===== src/rtl/apb_master_arbiter.sv =====
// -----------------------------------------------------------------------------
// apb_master_arbiter
//
// Shares a single APB master port between NUM_REQ internal requesters.
// Requests are granted round-robin, and exactly one APB transfer is in flight
// at a time. The block drives the SETUP/ACCESS phases, waits on pready, and
// returns read data or completion to the requester that was granted.
//
// Optional feature (compile-time macro APB_TIMEOUT_EN):
//   defined   - an ACCESS phase that waits TIMEOUT_CYCLES cycles with pready=0
//               is aborted, and the requester gets rsp_valid with rsp_err=1.
//   undefined - ACCESS waits indefinitely and rsp_err is constant 0.
//
// Handshake semantics (all requester-side signals):
//   A request is accepted in the cycle where req_valid[i]=1 and req_ready[i]=1.
//   req_ready is a combinational one-hot pulse that lasts one cycle. It is only
//   raised for a requester whose req_valid is high. A requester may drop
//   req_valid at any time without a handshake; a request that is not accepted
//   is simply not accepted. rsp_valid is a one-hot, one-cycle pulse with
//   rsp_rdata/rsp_err, and it cannot be back-pressured.
//
// Ports:
//   clk, rst_n            clock, asynchronous active-low reset
//   req_valid/ready/write per-requester request handshake and direction
//   req_addr, req_wdata   flattened per-requester address / write data
//   rsp_valid             one-hot completion pulse
//   rsp_rdata, rsp_err    read data / timeout flag, qualified by rsp_valid
//   paddr..pwdata         APB master request outputs
//   prdata, pready        APB slave response inputs
//   dbg_state             current FSM state (0=IDLE, 1=SETUP, 2=ACCESS)
// -----------------------------------------------------------------------------
module apb_master_arbiter #(
  parameter int NUM_REQ        = 2,
  parameter int ADDR_W         = 32,
  parameter int DATA_W         = 32,
  parameter int TIMEOUT_CYCLES = 256
) (
  input  logic                       clk,
  input  logic                       rst_n,
  input  logic [NUM_REQ-1:0]         req_valid,
  output logic [NUM_REQ-1:0]         req_ready,
  input  logic [NUM_REQ-1:0]         req_write,
  input  logic [NUM_REQ*ADDR_W-1:0]  req_addr,
  input  logic [NUM_REQ*DATA_W-1:0]  req_wdata,
  output logic [NUM_REQ-1:0]         rsp_valid,
  output logic [DATA_W-1:0]          rsp_rdata,
  output logic                       rsp_err,
  output logic [ADDR_W-1:0]          paddr,
  output logic                       psel,
  output logic                       penable,
  output logic                       pwrite,
  output logic [DATA_W-1:0]          pwdata,
  input  logic [DATA_W-1:0]          prdata,
  input  logic                       pready,
  output logic [1:0]                 dbg_state
);

  localparam int IDX_W = (NUM_REQ > 1) ? $clog2(NUM_REQ) : 1;

  typedef enum logic [1:0] {
    ST_IDLE   = 2'd0,
    ST_SETUP  = 2'd1,
    ST_ACCESS = 2'd2
  } state_t;

  state_t              state_q, state_d;
  logic [IDX_W-1:0]    ptr_q;     // round-robin search start
  logic [IDX_W-1:0]    gnt_q;     // requester owning the current transfer
  logic [IDX_W-1:0]    win;
  logic [IDX_W:0]      cand;      // one extra bit so ptr+k can wrap
  logic                win_found;
  logic                arb_en;
  logic                grant;
  logic                done;
  logic                timeout_hit;
  logic [ADDR_W-1:0]   sel_addr;
  logic [DATA_W-1:0]   sel_wdata;
  logic                sel_write;

  // ---------------------------------------------------------------------------
  // Round-robin search: first asserted req_valid from ptr_q upward, wrapping.
  // ---------------------------------------------------------------------------
  always_comb begin
    win       = '0;
    win_found = 1'b0;
    cand      = '0;
    for (int k = 0; k < NUM_REQ; k++) begin
      cand = {1'b0, ptr_q} + (IDX_W+1)'(k);
      if (cand >= (IDX_W+1)'(NUM_REQ)) cand = cand - (IDX_W+1)'(NUM_REQ);
      if (!win_found && req_valid[cand[IDX_W-1:0]]) begin
        win_found = 1'b1;
        win       = cand[IDX_W-1:0];
      end
    end
  end

  // Winner's request fields, selected with constant slice positions.
  always_comb begin
    sel_addr  = '0;
    sel_wdata = '0;
    sel_write = 1'b0;
    for (int i = 0; i < NUM_REQ; i++) begin
      if (win == IDX_W'(i)) begin
        sel_addr  = req_addr[i*ADDR_W +: ADDR_W];
        sel_wdata = req_wdata[i*DATA_W +: DATA_W];
        sel_write = req_write[i];
      end
    end
  end

  // A new request may be taken when the bus is idle, or in the completing
  // ACCESS cycle so the next SETUP follows with no idle gap.
  assign arb_en    = (state_q == ST_IDLE) || ((state_q == ST_ACCESS) && pready);
  assign grant     = arb_en && win_found;
  assign done      = (state_q == ST_ACCESS) && pready;
  assign req_ready = grant ? (NUM_REQ'(1) << win) : '0;

  // ---------------------------------------------------------------------------
  // Optional ACCESS-phase watchdog.
  // ---------------------------------------------------------------------------
`ifdef APB_TIMEOUT_EN
  localparam int CNT_W = $clog2(TIMEOUT_CYCLES + 1);
  logic [CNT_W-1:0] to_cnt_q;

  always_ff @(posedge clk or negedge rst_n) begin
    if (!rst_n) begin
      to_cnt_q <= '0;
    end else if (state_q == ST_SETUP) begin
      to_cnt_q <= '0;
    end else if ((state_q == ST_ACCESS) && !pready && !timeout_hit) begin
      to_cnt_q <= to_cnt_q + CNT_W'(1);
    end
  end

  // pready=1 in the limit cycle wins: that is a normal completion.
  assign timeout_hit = (state_q == ST_ACCESS) && !pready &&
                       (to_cnt_q == CNT_W'(TIMEOUT_CYCLES - 1));
`else
  assign timeout_hit = 1'b0;
`endif

  // ---------------------------------------------------------------------------
  // FSM
  // ---------------------------------------------------------------------------
  always_ff @(posedge clk or negedge rst_n) begin
    if (!rst_n) state_q <= ST_IDLE;
    else        state_q <= state_d;
  end

  always_comb begin
    state_d = state_q;
    case (state_q)
      ST_IDLE:   if (grant) state_d = ST_SETUP;
      ST_SETUP:  state_d = ST_ACCESS;
      ST_ACCESS: begin
        if (pready)           state_d = grant ? ST_SETUP : ST_IDLE;
        else if (timeout_hit) state_d = ST_IDLE;
      end
      default:   state_d = ST_IDLE;
    endcase
  end

  // psel/penable are decoded straight from the state register, so an
  // asynchronous reset clears them immediately.
  always_comb begin
    psel      = (state_q != ST_IDLE);
    penable   = (state_q == ST_ACCESS);
    dbg_state = state_q;
  end

  // ---------------------------------------------------------------------------
  // Grant bookkeeping and APB request registers. They hold in IDLE.
  // ---------------------------------------------------------------------------
  always_ff @(posedge clk or negedge rst_n) begin
    if (!rst_n) begin
      ptr_q  <= '0;
      gnt_q  <= '0;
      paddr  <= '0;
      pwrite <= 1'b0;
      pwdata <= '0;
    end else if (grant) begin
      ptr_q  <= (win == IDX_W'(NUM_REQ - 1)) ? '0 : win + IDX_W'(1);
      gnt_q  <= win;
      paddr  <= sel_addr;
      pwrite <= sel_write;
      pwdata <= sel_wdata;
    end
  end

  // ---------------------------------------------------------------------------
  // Response. gnt_q still names the finishing requester here even when a
  // back-to-back grant overwrites it on the same edge.
  // ---------------------------------------------------------------------------
  always_ff @(posedge clk or negedge rst_n) begin
    if (!rst_n) begin
      rsp_valid <= '0;
      rsp_rdata <= '0;
      rsp_err   <= 1'b0;
    end else begin
      rsp_valid <= '0;
      rsp_err   <= 1'b0;
      if (done) begin
        rsp_valid <= NUM_REQ'(1) << gnt_q;
        rsp_rdata <= pwrite ? '0 : prdata;
      end else if (timeout_hit) begin
        rsp_valid <= NUM_REQ'(1) << gnt_q;
        rsp_rdata <= '0;
        rsp_err   <= 1'b1;
      end
    end
  end

endmodule


===== config.mk =====
export PLATFORM = asap7
export DESIGN_NAME = apb_master_arbiter
export DESIGN_NICKNAME = d
export VERILOG_FILES = /design/src/rtl/apb_master_arbiter.sv
export SDC_FILE = /design/constraint.sdc
export NUM_CORES = 1
export LEC_CHECK = 0
export ABC_AREA = 1
export BUFFER_PORTS_ARGS = -buffer_cell BUFx2_ASAP7_75t_R
export CAP_MARGIN = 10
export CORE_MARGIN = 2
export CORE_UTILIZATION = 57
export CORNER = TC
export CTS_CLUSTER_DIAMETER = 50
export DETAILED_ROUTE_END_ITERATION = 10
export PLACE_DENSITY = 0.88
export SLEW_MARGIN = 20
export SYNTH_ARGS = -nofsm -noshare
export SYNTH_HDL_FRONTEND = slang
export SYNTH_SLANG_ARGS = --single-unit
export TNS_END_PERCENT = 30

===== constraint.sdc =====
# times in ps, capacitances in fF
create_clock -name clk -period 435 [get_ports clk]
set_clock_uncertainty 5 [all_clocks]
set_input_delay 43.5 -clock clk [delete_from_list [all_inputs] [get_ports clk]]
set_output_delay 43.5 -clock clk [all_outputs]
set_load 1 [all_outputs]

===== asap7_excerpts/config.mk =====
# Some lines of asap7/config.mk
# A value set with ?= is a default, which the design's own settings replace.
export DONT_USE_CELLS          = *x1p*_ASAP7* *xp*_ASAP7*
export DONT_USE_CELLS          += SDF* ICG*
export IO_PLACER_H             ?= M4
export IO_PLACER_V             ?= M5
export PLACE_DENSITY ?= 0.60
export MIN_ROUTING_LAYER       ?= M2
export MIN_CLK_ROUTING_LAYER   ?= M4
export MAX_ROUTING_LAYER       ?= M7

===== asap7_excerpts/tech.lef =====
# Some lines of asap7/lef/asap7_tech_1x_201209.lef
LAYER M1
  TYPE ROUTING ;
  DIRECTION VERTICAL ;
  PITCH 0.036 ;
  WIDTH 0.018 ;
END M1
LAYER M2
  TYPE ROUTING ;
  DIRECTION HORIZONTAL ;
  WIDTH 0.018 ;
  PITCH 0.045 0.036 ;
END M2
LAYER M3
  TYPE ROUTING ;
  DIRECTION VERTICAL ;
  PITCH 0.036 ;
  WIDTH 0.018 ;
END M3
LAYER M4
  TYPE ROUTING ;
  DIRECTION HORIZONTAL ;
  PITCH 0.048 ;
  WIDTH 0.024 ;
END M4
LAYER M5
  TYPE ROUTING ;
  DIRECTION VERTICAL ;
  PITCH 0.048 ;
  WIDTH 0.024 ;
END M5
LAYER M6
  TYPE ROUTING ;
  DIRECTION HORIZONTAL ;
  PITCH 0.064 ;
  WIDTH 0.032 ;
END M6
LAYER M7
  TYPE ROUTING ;
  DIRECTION VERTICAL ;
  PITCH 0.064 ;
  WIDTH 0.032 ;
  TYPE ROUTING ;
  DIRECTION VERTICAL ;
END M7
# Some lines of asap7/lef/asap7sc7p5t_28_R_1x_220121a.lef
SITE asap7sc7p5t
  CLASS CORE ;
  SIZE 0.054 BY 0.270 ;
END asap7sc7p5t

===== asap7_excerpts/setRC.tcl =====
# Some lines of asap7/setRC.tcl
# Resistance in kohm and capacitance in fF, per um of wire. Final timing uses extracted values instead.
set_layer_rc -layer M2 -resistance 4.62311E-02 -capacitance 1.84542E-01
set_layer_rc -layer M3 -resistance 3.63251E-02 -capacitance 1.53955E-01
set_layer_rc -layer M4 -resistance 2.03083E-02 -capacitance 1.89434E-01
set_layer_rc -layer M5 -resistance 1.93005E-02 -capacitance 1.71593E-01
set_layer_rc -layer M6 -resistance 1.18619E-02 -capacitance 1.76146E-01
set_layer_rc -layer M7 -resistance 1.25311E-02 -capacitance 1.47030E-01
set_wire_rc -signal -resistance 3.23151E-02 -capacitance 1.73323E-01
set_wire_rc -clock -resistance 5.13971E-02 -capacitance 1.44549E-01

===== asap7_excerpts/cells.lib =====
/* An excerpt, not the whole library; the values are those that the flow read. It holds, for a
   selection of cell families, the type with the most instances after synthesis. It also covers part
   of the worst setup path after synthesis. Some of that path's arcs have their delay table, with
   only the index points near the path's slews and loads. All files have the units and conditions of
   the first. Everything else is left out. */
/* asap7/lib/NLDM/asap7sc7p5t_AO_RVT_TT_nldm_211120.lib.gz */
library (asap7sc7p5t_AO_RVT_TT_nldm_211120) {
  delay_model : table_lookup;
  capacitive_load_unit (1,ff);
  leakage_power_unit : "1pW";
  time_unit : "1ps";
  voltage_unit : "1V";
  nom_temperature : 25;
  nom_voltage : 0.7;
  operating_conditions (PVT_0P7V_25C) {
    process : 1;
    temperature : 25;
    voltage : 0.7;
  }
  cell (AOI211x1_ASAP7_75t_R) {
    area : 0.17496;
    leakage_power () {
      value : 89.8689;
    }
    pin (Y) {
      direction : output;
      function : "(!A1 * !B * !C) + (!A2 * !B * !C)";
    }
    pin (A1) {
      direction : input;
      capacitance : 0.821352;
    }
    pin (A2) {
      direction : input;
      capacitance : 0.905058;
    }
    pin (B) {
      direction : input;
      capacitance : 0.880672;
    }
    pin (C) {
      direction : input;
      capacitance : 0.96419;
    }
  }
}
/* asap7/lib/NLDM/asap7sc7p5t_INVBUF_RVT_TT_nldm_220122.lib.gz */
library (asap7sc7p5t_INVBUF_RVT_TT_nldm_211120) {
  lu_table_template (delay_template_7x7_x1) {
    variable_1 : input_net_transition;
    variable_2 : total_output_net_capacitance;
  }
  cell (INVx1_ASAP7_75t_R) {
    area : 0.04374;
    leakage_power () {
      value : 51.1588;
    }
    pin (Y) {
      direction : output;
      function : "!A";
      timing () {
        related_pin : "A";
        timing_sense : negative_unate;
        timing_type : combinational;
        cell_fall (delay_template_7x7_x1) {
          index_1 ("20, 40, 80");
          index_2 ("0.72, 1.44, 2.88");
          values ( \
            "10.1061, 13.3743, 18.4017", \
            "13.269, 17.8226, 24.5832", \
            "17.3575, 23.7179, 33.1966" \
          );
        }
      }
    }
    pin (A) {
      direction : input;
      capacitance : 0.619928;
    }
  }
}
/* asap7/lib/NLDM/asap7sc7p5t_OA_RVT_TT_nldm_211120.lib.gz */
library (asap7sc7p5t_OA_RVT_TT_nldm_211120) {
  lu_table_template (delay_template_7x7_x1) {
    variable_1 : input_net_transition;
    variable_2 : total_output_net_capacitance;
  }
  cell (OAI21x1_ASAP7_75t_R) {
    area : 0.11664;
    leakage_power () {
      value : 140.085;
    }
    pin (Y) {
      direction : output;
      function : "(!A1 * !A2) + (!B)";
      timing () {
        related_pin : "A1";
        timing_sense : negative_unate;
        timing_type : combinational;
        cell_rise (delay_template_7x7_x1) {
          index_1 ("40, 80");
          index_2 ("2.88, 5.76");
          values ( \
            "30.292, 41.7025", \
            "39.9554, 54.438" \
          );
        }
      }
    }
    pin (A1) {
      direction : input;
      capacitance : 1.1124;
    }
    pin (A2) {
      direction : input;
      capacitance : 0.952497;
    }
    pin (B) {
      direction : input;
      capacitance : 1.25069;
    }
  }
}
/* asap7/lib/NLDM/asap7sc7p5t_SEQ_RVT_TT_nldm_220123.lib */
library (asap7sc7p5t_SEQ_RVT_TT_nldm_220123) {
  lu_table_template (delay_template_7x7) {
    variable_1 : input_net_transition;
    variable_2 : total_output_net_capacitance;
  }
  cell (DFFASRHQNx1_ASAP7_75t_R) {
    area : 0.37908;
    leakage_power () {
      value : 288.555;
    }
    pin (QN) {
      direction : output;
      function : "IQN";
      timing () {
        related_pin : "CLK";
        timing_sense : non_unate;
        timing_type : rising_edge;
        cell_fall (delay_template_7x7) {
          index_1 ("5, 10, 20");
          index_2 ("1.44, 2.88, 5.76, 11.52");
          values ( \
            "58.133, 67.2161, 80.6453, 102.26", \
            "59.8579, 68.9454, 82.3745, 103.994", \
            "63.2169, 72.3062, 85.7377, 107.359" \
          );
        }
      }
    }
    pin (CLK) {
      direction : input;
      capacitance : 0.462899;
    }
    pin (D) {
      direction : input;
      capacitance : 0.561679;
    }
    pin (RESETN) {
      direction : input;
      capacitance : 0.73979;
    }
    pin (SETN) {
      direction : input;
      capacitance : 1.07945;
    }
    ff (IQN,IQNN) {
      clear : "!SETN";
      clocked_on : "CLK";
      next_state : "!D";
      preset : "!RESETN";
    }
  }
}
/* asap7/lib/NLDM/asap7sc7p5t_SIMPLE_RVT_TT_nldm_211120.lib.gz */
library (asap7sc7p5t_SIMPLE_RVT_TT_nldm_211120) {
  lu_table_template (delay_template_7x7_x1) {
    variable_1 : input_net_transition;
    variable_2 : total_output_net_capacitance;
  }
  cell (NAND2x1_ASAP7_75t_R) {
    area : 0.08748;
    leakage_power () {
      value : 91.2355;
    }
    pin (Y) {
      direction : output;
      function : "(!A) + (!B)";
      timing () {
        related_pin : "A";
        timing_sense : negative_unate;
        timing_type : combinational;
        cell_rise (delay_template_7x7_x1) {
          index_1 ("20, 40");
          index_2 ("1.44, 2.88");
          values ( \
            "18.7545, 24.5881", \
            "25.3203, 32.1452" \
          );
        }
      }
    }
    pin (A) {
      direction : input;
      capacitance : 0.990183;
    }
    pin (B) {
      direction : input;
      capacitance : 0.990331;
    }
  }
  cell (NOR2x2_ASAP7_75t_R) {
    area : 0.1458;
    pin (Y) {
      direction : output;
      function : "(!A * !B)";
      timing () {
        related_pin : "B";
        timing_sense : negative_unate;
        timing_type : combinational;
        cell_fall (delay_template_7x7_x1) {
          index_1 ("40, 80");
          index_2 ("2.88, 5.76, 11.52");
          values ( \
            "19.7415, 26.3428, 36.6075", \
            "26.1443, 35.2838, 48.8873" \
          );
        }
      }
    }
    pin (A) {
      direction : input;
      capacitance : 1.93079;
    }
    pin (B) {
      direction : input;
      capacitance : 2.05083;
    }
  }
}

Cells and area after synthesis, for the excerpt's cell types
Instances and area: INVx1 (count 233, area 10.191 sq um); OAI21x1 (count 165, area 19.246 sq um); NAND2x1 (count 134, area 11.722 sq um); DFFASRHQNx1 (count 103, area 39.045 sq um); AOI211x1 (count 65, area 11.372 sq um); NOR2x2 (count 3, area 0.437 sq um); types not in the excerpt (12) (count 142, area 13.691 sq um); all cells (count 845, area 105.705 sq um).

Worst setup path after synthesis, arc by arc
OpenSTA, ideal clock, no wires.

Kind: flip-flop to output port. Clock arrival at the launching flip-flop: 0.0 ps.

Arc by arc: DFFASRHQNx1 (arc CLK to QN, edge in and out rise to fall, slew at the input 0.0 ps, fanout 5, load capacitance 5.22 fF, cell delay 76.4 ps, output arrival 76.4 ps); OAI21x1 (arc A1 to Y, edge in and out fall to rise, slew at the input 53.0 ps, fanout 4, load capacitance 4.12 fF, cell delay 38.8 ps, output arrival 115.2 ps); NOR2x2 (arc B to Y, edge in and out rise to fall, slew at the input 50.6 ps, fanout 7, load capacitance 4.03 fF, cell delay 24.3 ps, output arrival 139.6 ps); BUFx3 (arc A to Y, edge in and out fall to fall, slew at the input 25.9 ps, fanout 10, load capacitance 11.95 fF, cell delay 36.9 ps, output arrival 176.5 ps); NAND2x1 (arc A to Y, edge in and out fall to rise, slew at the input 31.1 ps, fanout 2, load capacitance 1.87 fF, cell delay 24.3 ps, output arrival 200.8 ps); INVx1 (arc A to Y, edge in and out rise to fall, slew at the input 27.5 ps, fanout 1, load capacitance 1.00 fF, cell delay 12.8 ps, output arrival 213.5 ps).

Arrival time: 213.5 ps. Required time: 386.5 ps. Setup slack: 173.0 ps.

==> run_results.csv <==
group,metric,value,unit
finish,fillCellCount,807,
logic_synthesis,netlist_instances,845,
route,wl_m4,468,µm
setup_path,cp_data_arrival_time,355,ps
logic_synthesis,yosysWarnings,1,
min_path,hold_class,"in -> reg",
timing,finalCriticalPeriod,404,ps
setup_path,r2r_cells,6,
timing,tightest_slew,227,ps
timing,setup_tns,0,ps
logic_synthesis,avgSynthCellArea,0.125,µm²
placed_design,io_buffers,271,
setup_path,r2r_slack,134,ps
cts,cts.sinks,103,
timing,maxSlewHeadroom,28.9,%
logic_synthesis,synth_top_area_share,36.9,%
floorplan,die_x,17.6,µm
timing,slew_violations,0,
route,top_layer_used,"M5",
timing,fin_crit_sh,92.8,%
timing,rsz0062_at_grt,"false",
floorplan,die_area,310,µm²
cts,cts_tree,"done",
setup_path,r2r-start,"dbg_state[0]",
logic_synthesis,yosysSeqAreaShare,36.9,%
min_path,holdPathStages,5,
placed_design,gp_congestion,0.583,
setup_path,rr_endpoint,"rsp_rdata[22]",
cts,hold_buffers,99,
route,drt.antenna.violating_nets,0,
cts,cts_made_buffers,9,
route,drc,0,
timing,finalSetupViolations,0,
finish,final_common_cell,"BUFx2",
logic_synthesis,synthTopCellsByArea,"DFFASRHQNx1 (37%), OAI21x1 (18%), NAND2x1 (11%), AOI211x1 (11%), INVx1 (9.6%)",
finish,final_cell_mix,"BUFx2 (392), INVx1 (233), OAI21x1 (165), NAND2x1 (134)",
timing,finalHoldViolations,0,
cts,cts_setup_buffers,0,
logic_synthesis,ys_types,18,
timing,fin_hold_ws,1.60,ps
finish,drive_gt1_share,33.3,%
cts,cts_max_level,3,
cts,clockBufferDepth,2,
power_and_ir_drop,p_leak,0.0869,µW
route,m2_length,883,µm
setup_path,startpoint_type,"register",
cts,postCtsResizedCells,0,
grt,grt_overflow_total,0,
timing,max_freq,2480,MHz
grt,grt_max_degree,67,
logic_synthesis,ys_seq_elements,103,
route,detail_route.wirelength,3060,µm
grt,grtUsageTotal,11.4,%
cts,cts-root-buf,"BUFx4",
floorplan,initial_core_util,58.9,%
min_path,worstHoldStart,"req_wdata[52]",
logic_synthesis,syn_area,106,µm²
floorplan,core_area,179,µm²
finish,instances_no_fill,1404,
setup_path,crit_path_max_fanout,50,
cts,clkTransAtPathRegs,34,ps
finish,nNetsFinal,1468,
floorplan,rows,49,
logic_synthesis,synth_top_cell_by_area,"DFFASRHQNx1",
route,first_iter_violations,135,
route,route.m3.wl,1460,µm
power_and_ir_drop,powerDensity,11200,nW/µm²
route,vias_per_cell,6.55,
route,via_count,9198,
setup_path,cp-end-kind,"output pin",
grt,grt_pass1_vias,8264,
cts,clk_latency,68,ps
grt,grt_pass1_wl,4450,µm
min_path,min_to,"pwdata[20]",
setup_path,cp_data_required_time,387,ps
run,drv_cap,0,
finish,n_antenna_cell,0,
finish,syn2layout_area_growth,32.7,%
route,detail_route.first_pass.iterations,4,
placed_design,dpl.cell_count,1265,
run_status,outcome,"finished clean",
placed_design,dp_hpwl,2120,µm
floorplan,die_h,17.6,µm
setup_path,critical_path_class,"reg -> out",
route,routedWlPerCell,2.18,µm
power_and_ir_drop,peakVddDrop,4.66,mV
floorplan,ios,273,
[metrics by stage]
| stage | setup slack [ps] | utilization [%] | total power, µW | area, µm² |
|---|---|---|---|---|
| 5_1_grt | 23.0 | 78.2 | 1630 | 140 |
| 4_1_cts | 43.5 | 77.3 | 1570 | 139 |
| 3_5_place_dp | 127 | 72.1 | 1390 | 129 |
| 6_report | 31.5 | 78.2 | 1570 | 140 |
| 2_1_floorplan | 173 | - | 1150 | 110 |
| 3_3_place_gp | 132 | 72.1 | 1380 | 129 |
[state kept, by name, summed over array words and instances, names as in the netlist]
| signal | cells |
|---|---|
| pwrite | 1 |
| dbg_state | 2 |
| pwdata | 32 |
| paddr | 32 |
| rsp_rdata | 32 |
| ptr_q | 1 |
| rsp_valid | 2 |
| gnt_q | 1 |
[worst max-delay path by stage]
stage / start / to / slack, ps / depth (start not counted)
global placement: dbg_state[1] / req_ready[0] / 132 / 6
global route: dbg_state[1] / req_ready[0] / 23 / 6
CTS: dbg_state[1] / req_ready[0] / 43 / 6
floorplan: dbg_state[1] / req_ready[0] / 173 / 5
detailed placement: dbg_state[1] / req_ready[0] / 127 / 6
finish: dbg_state[1] / req_ready[0] / 31 / 6
[cell type report]
| type | instances | area (µm²) | share of cell area [%] |
|---|---|---|---|
| well taps | 98 | 2.86 | 2.04 |
| tie cells | 104 | 4.55 | 3.24 |
| inverters | 235 | 10.3 | 7.36 |
| clock buffers | 9 | 0.919 | 0.655 |
| repair buffers | 412 | 30.7 | 21.9 |
| clock inverters | 7 | 1.21 | 0.863 |
| multi-input cells | 436 | 50.7 | 36.2 |
| flip-flops and latches | 103 | 39.0 | 27.8 |
[Yosys cell counts]
library cell,n
AND3x1,1
AOI21x1,65
OA21x2,1
BUFx4f,4
INVx1,233
NOR2x1,1
TIELOx1,1
NAND2x1,134
BUFx2,54
OAI21x1,165
BUFx6f,3
TIEHIx1,1
AOI211x1,65
INVx2,2
NOR2x2,3
AND2x2,1
BUFx3,8
DFFASRHQNx1,103
[power breakdown]
| part | total [µW] | internal, µW | switching (µW) |
|---|---|---|---|
| clock network | 160 | 49.5 | 111 |
| registers | 508 | 454 | 53.9 |
| logic | 906 | 337 | 569 |
| total | 1570 | 841 | 734 |
[worst max-delay path, cell delays in order, from the launching register on]
cell and delay (ps):
DFFASRHQNx1 89, OAI21x1 37, NOR2x2 18, BUFx10 41, NAND2x1 42, INVx1 14
BUFx2 23
[kinds of logic after synthesis]
logic type	Yosys count	share of synthesized area, %
buf+inv	304	15.0
compound gates	296	36.2
simple gates	140	11.8
flops	103	36.9
other cells	2	0.0828
[layer usage]
| metal | track usage [%] | vias to the layer above |
|---|---|---|
| M2 | 22.5 | 4736 |
| M5 | 5.95 | 0 |
| M4 | 5.29 | 205 |
| M1 | - | 3402 |
| M3 | 22.4 | 855 |
| M7 | 0 | - |
| M6 | 0 | 0 |
No activity file was read; power rests on OpenSTA's default activity.
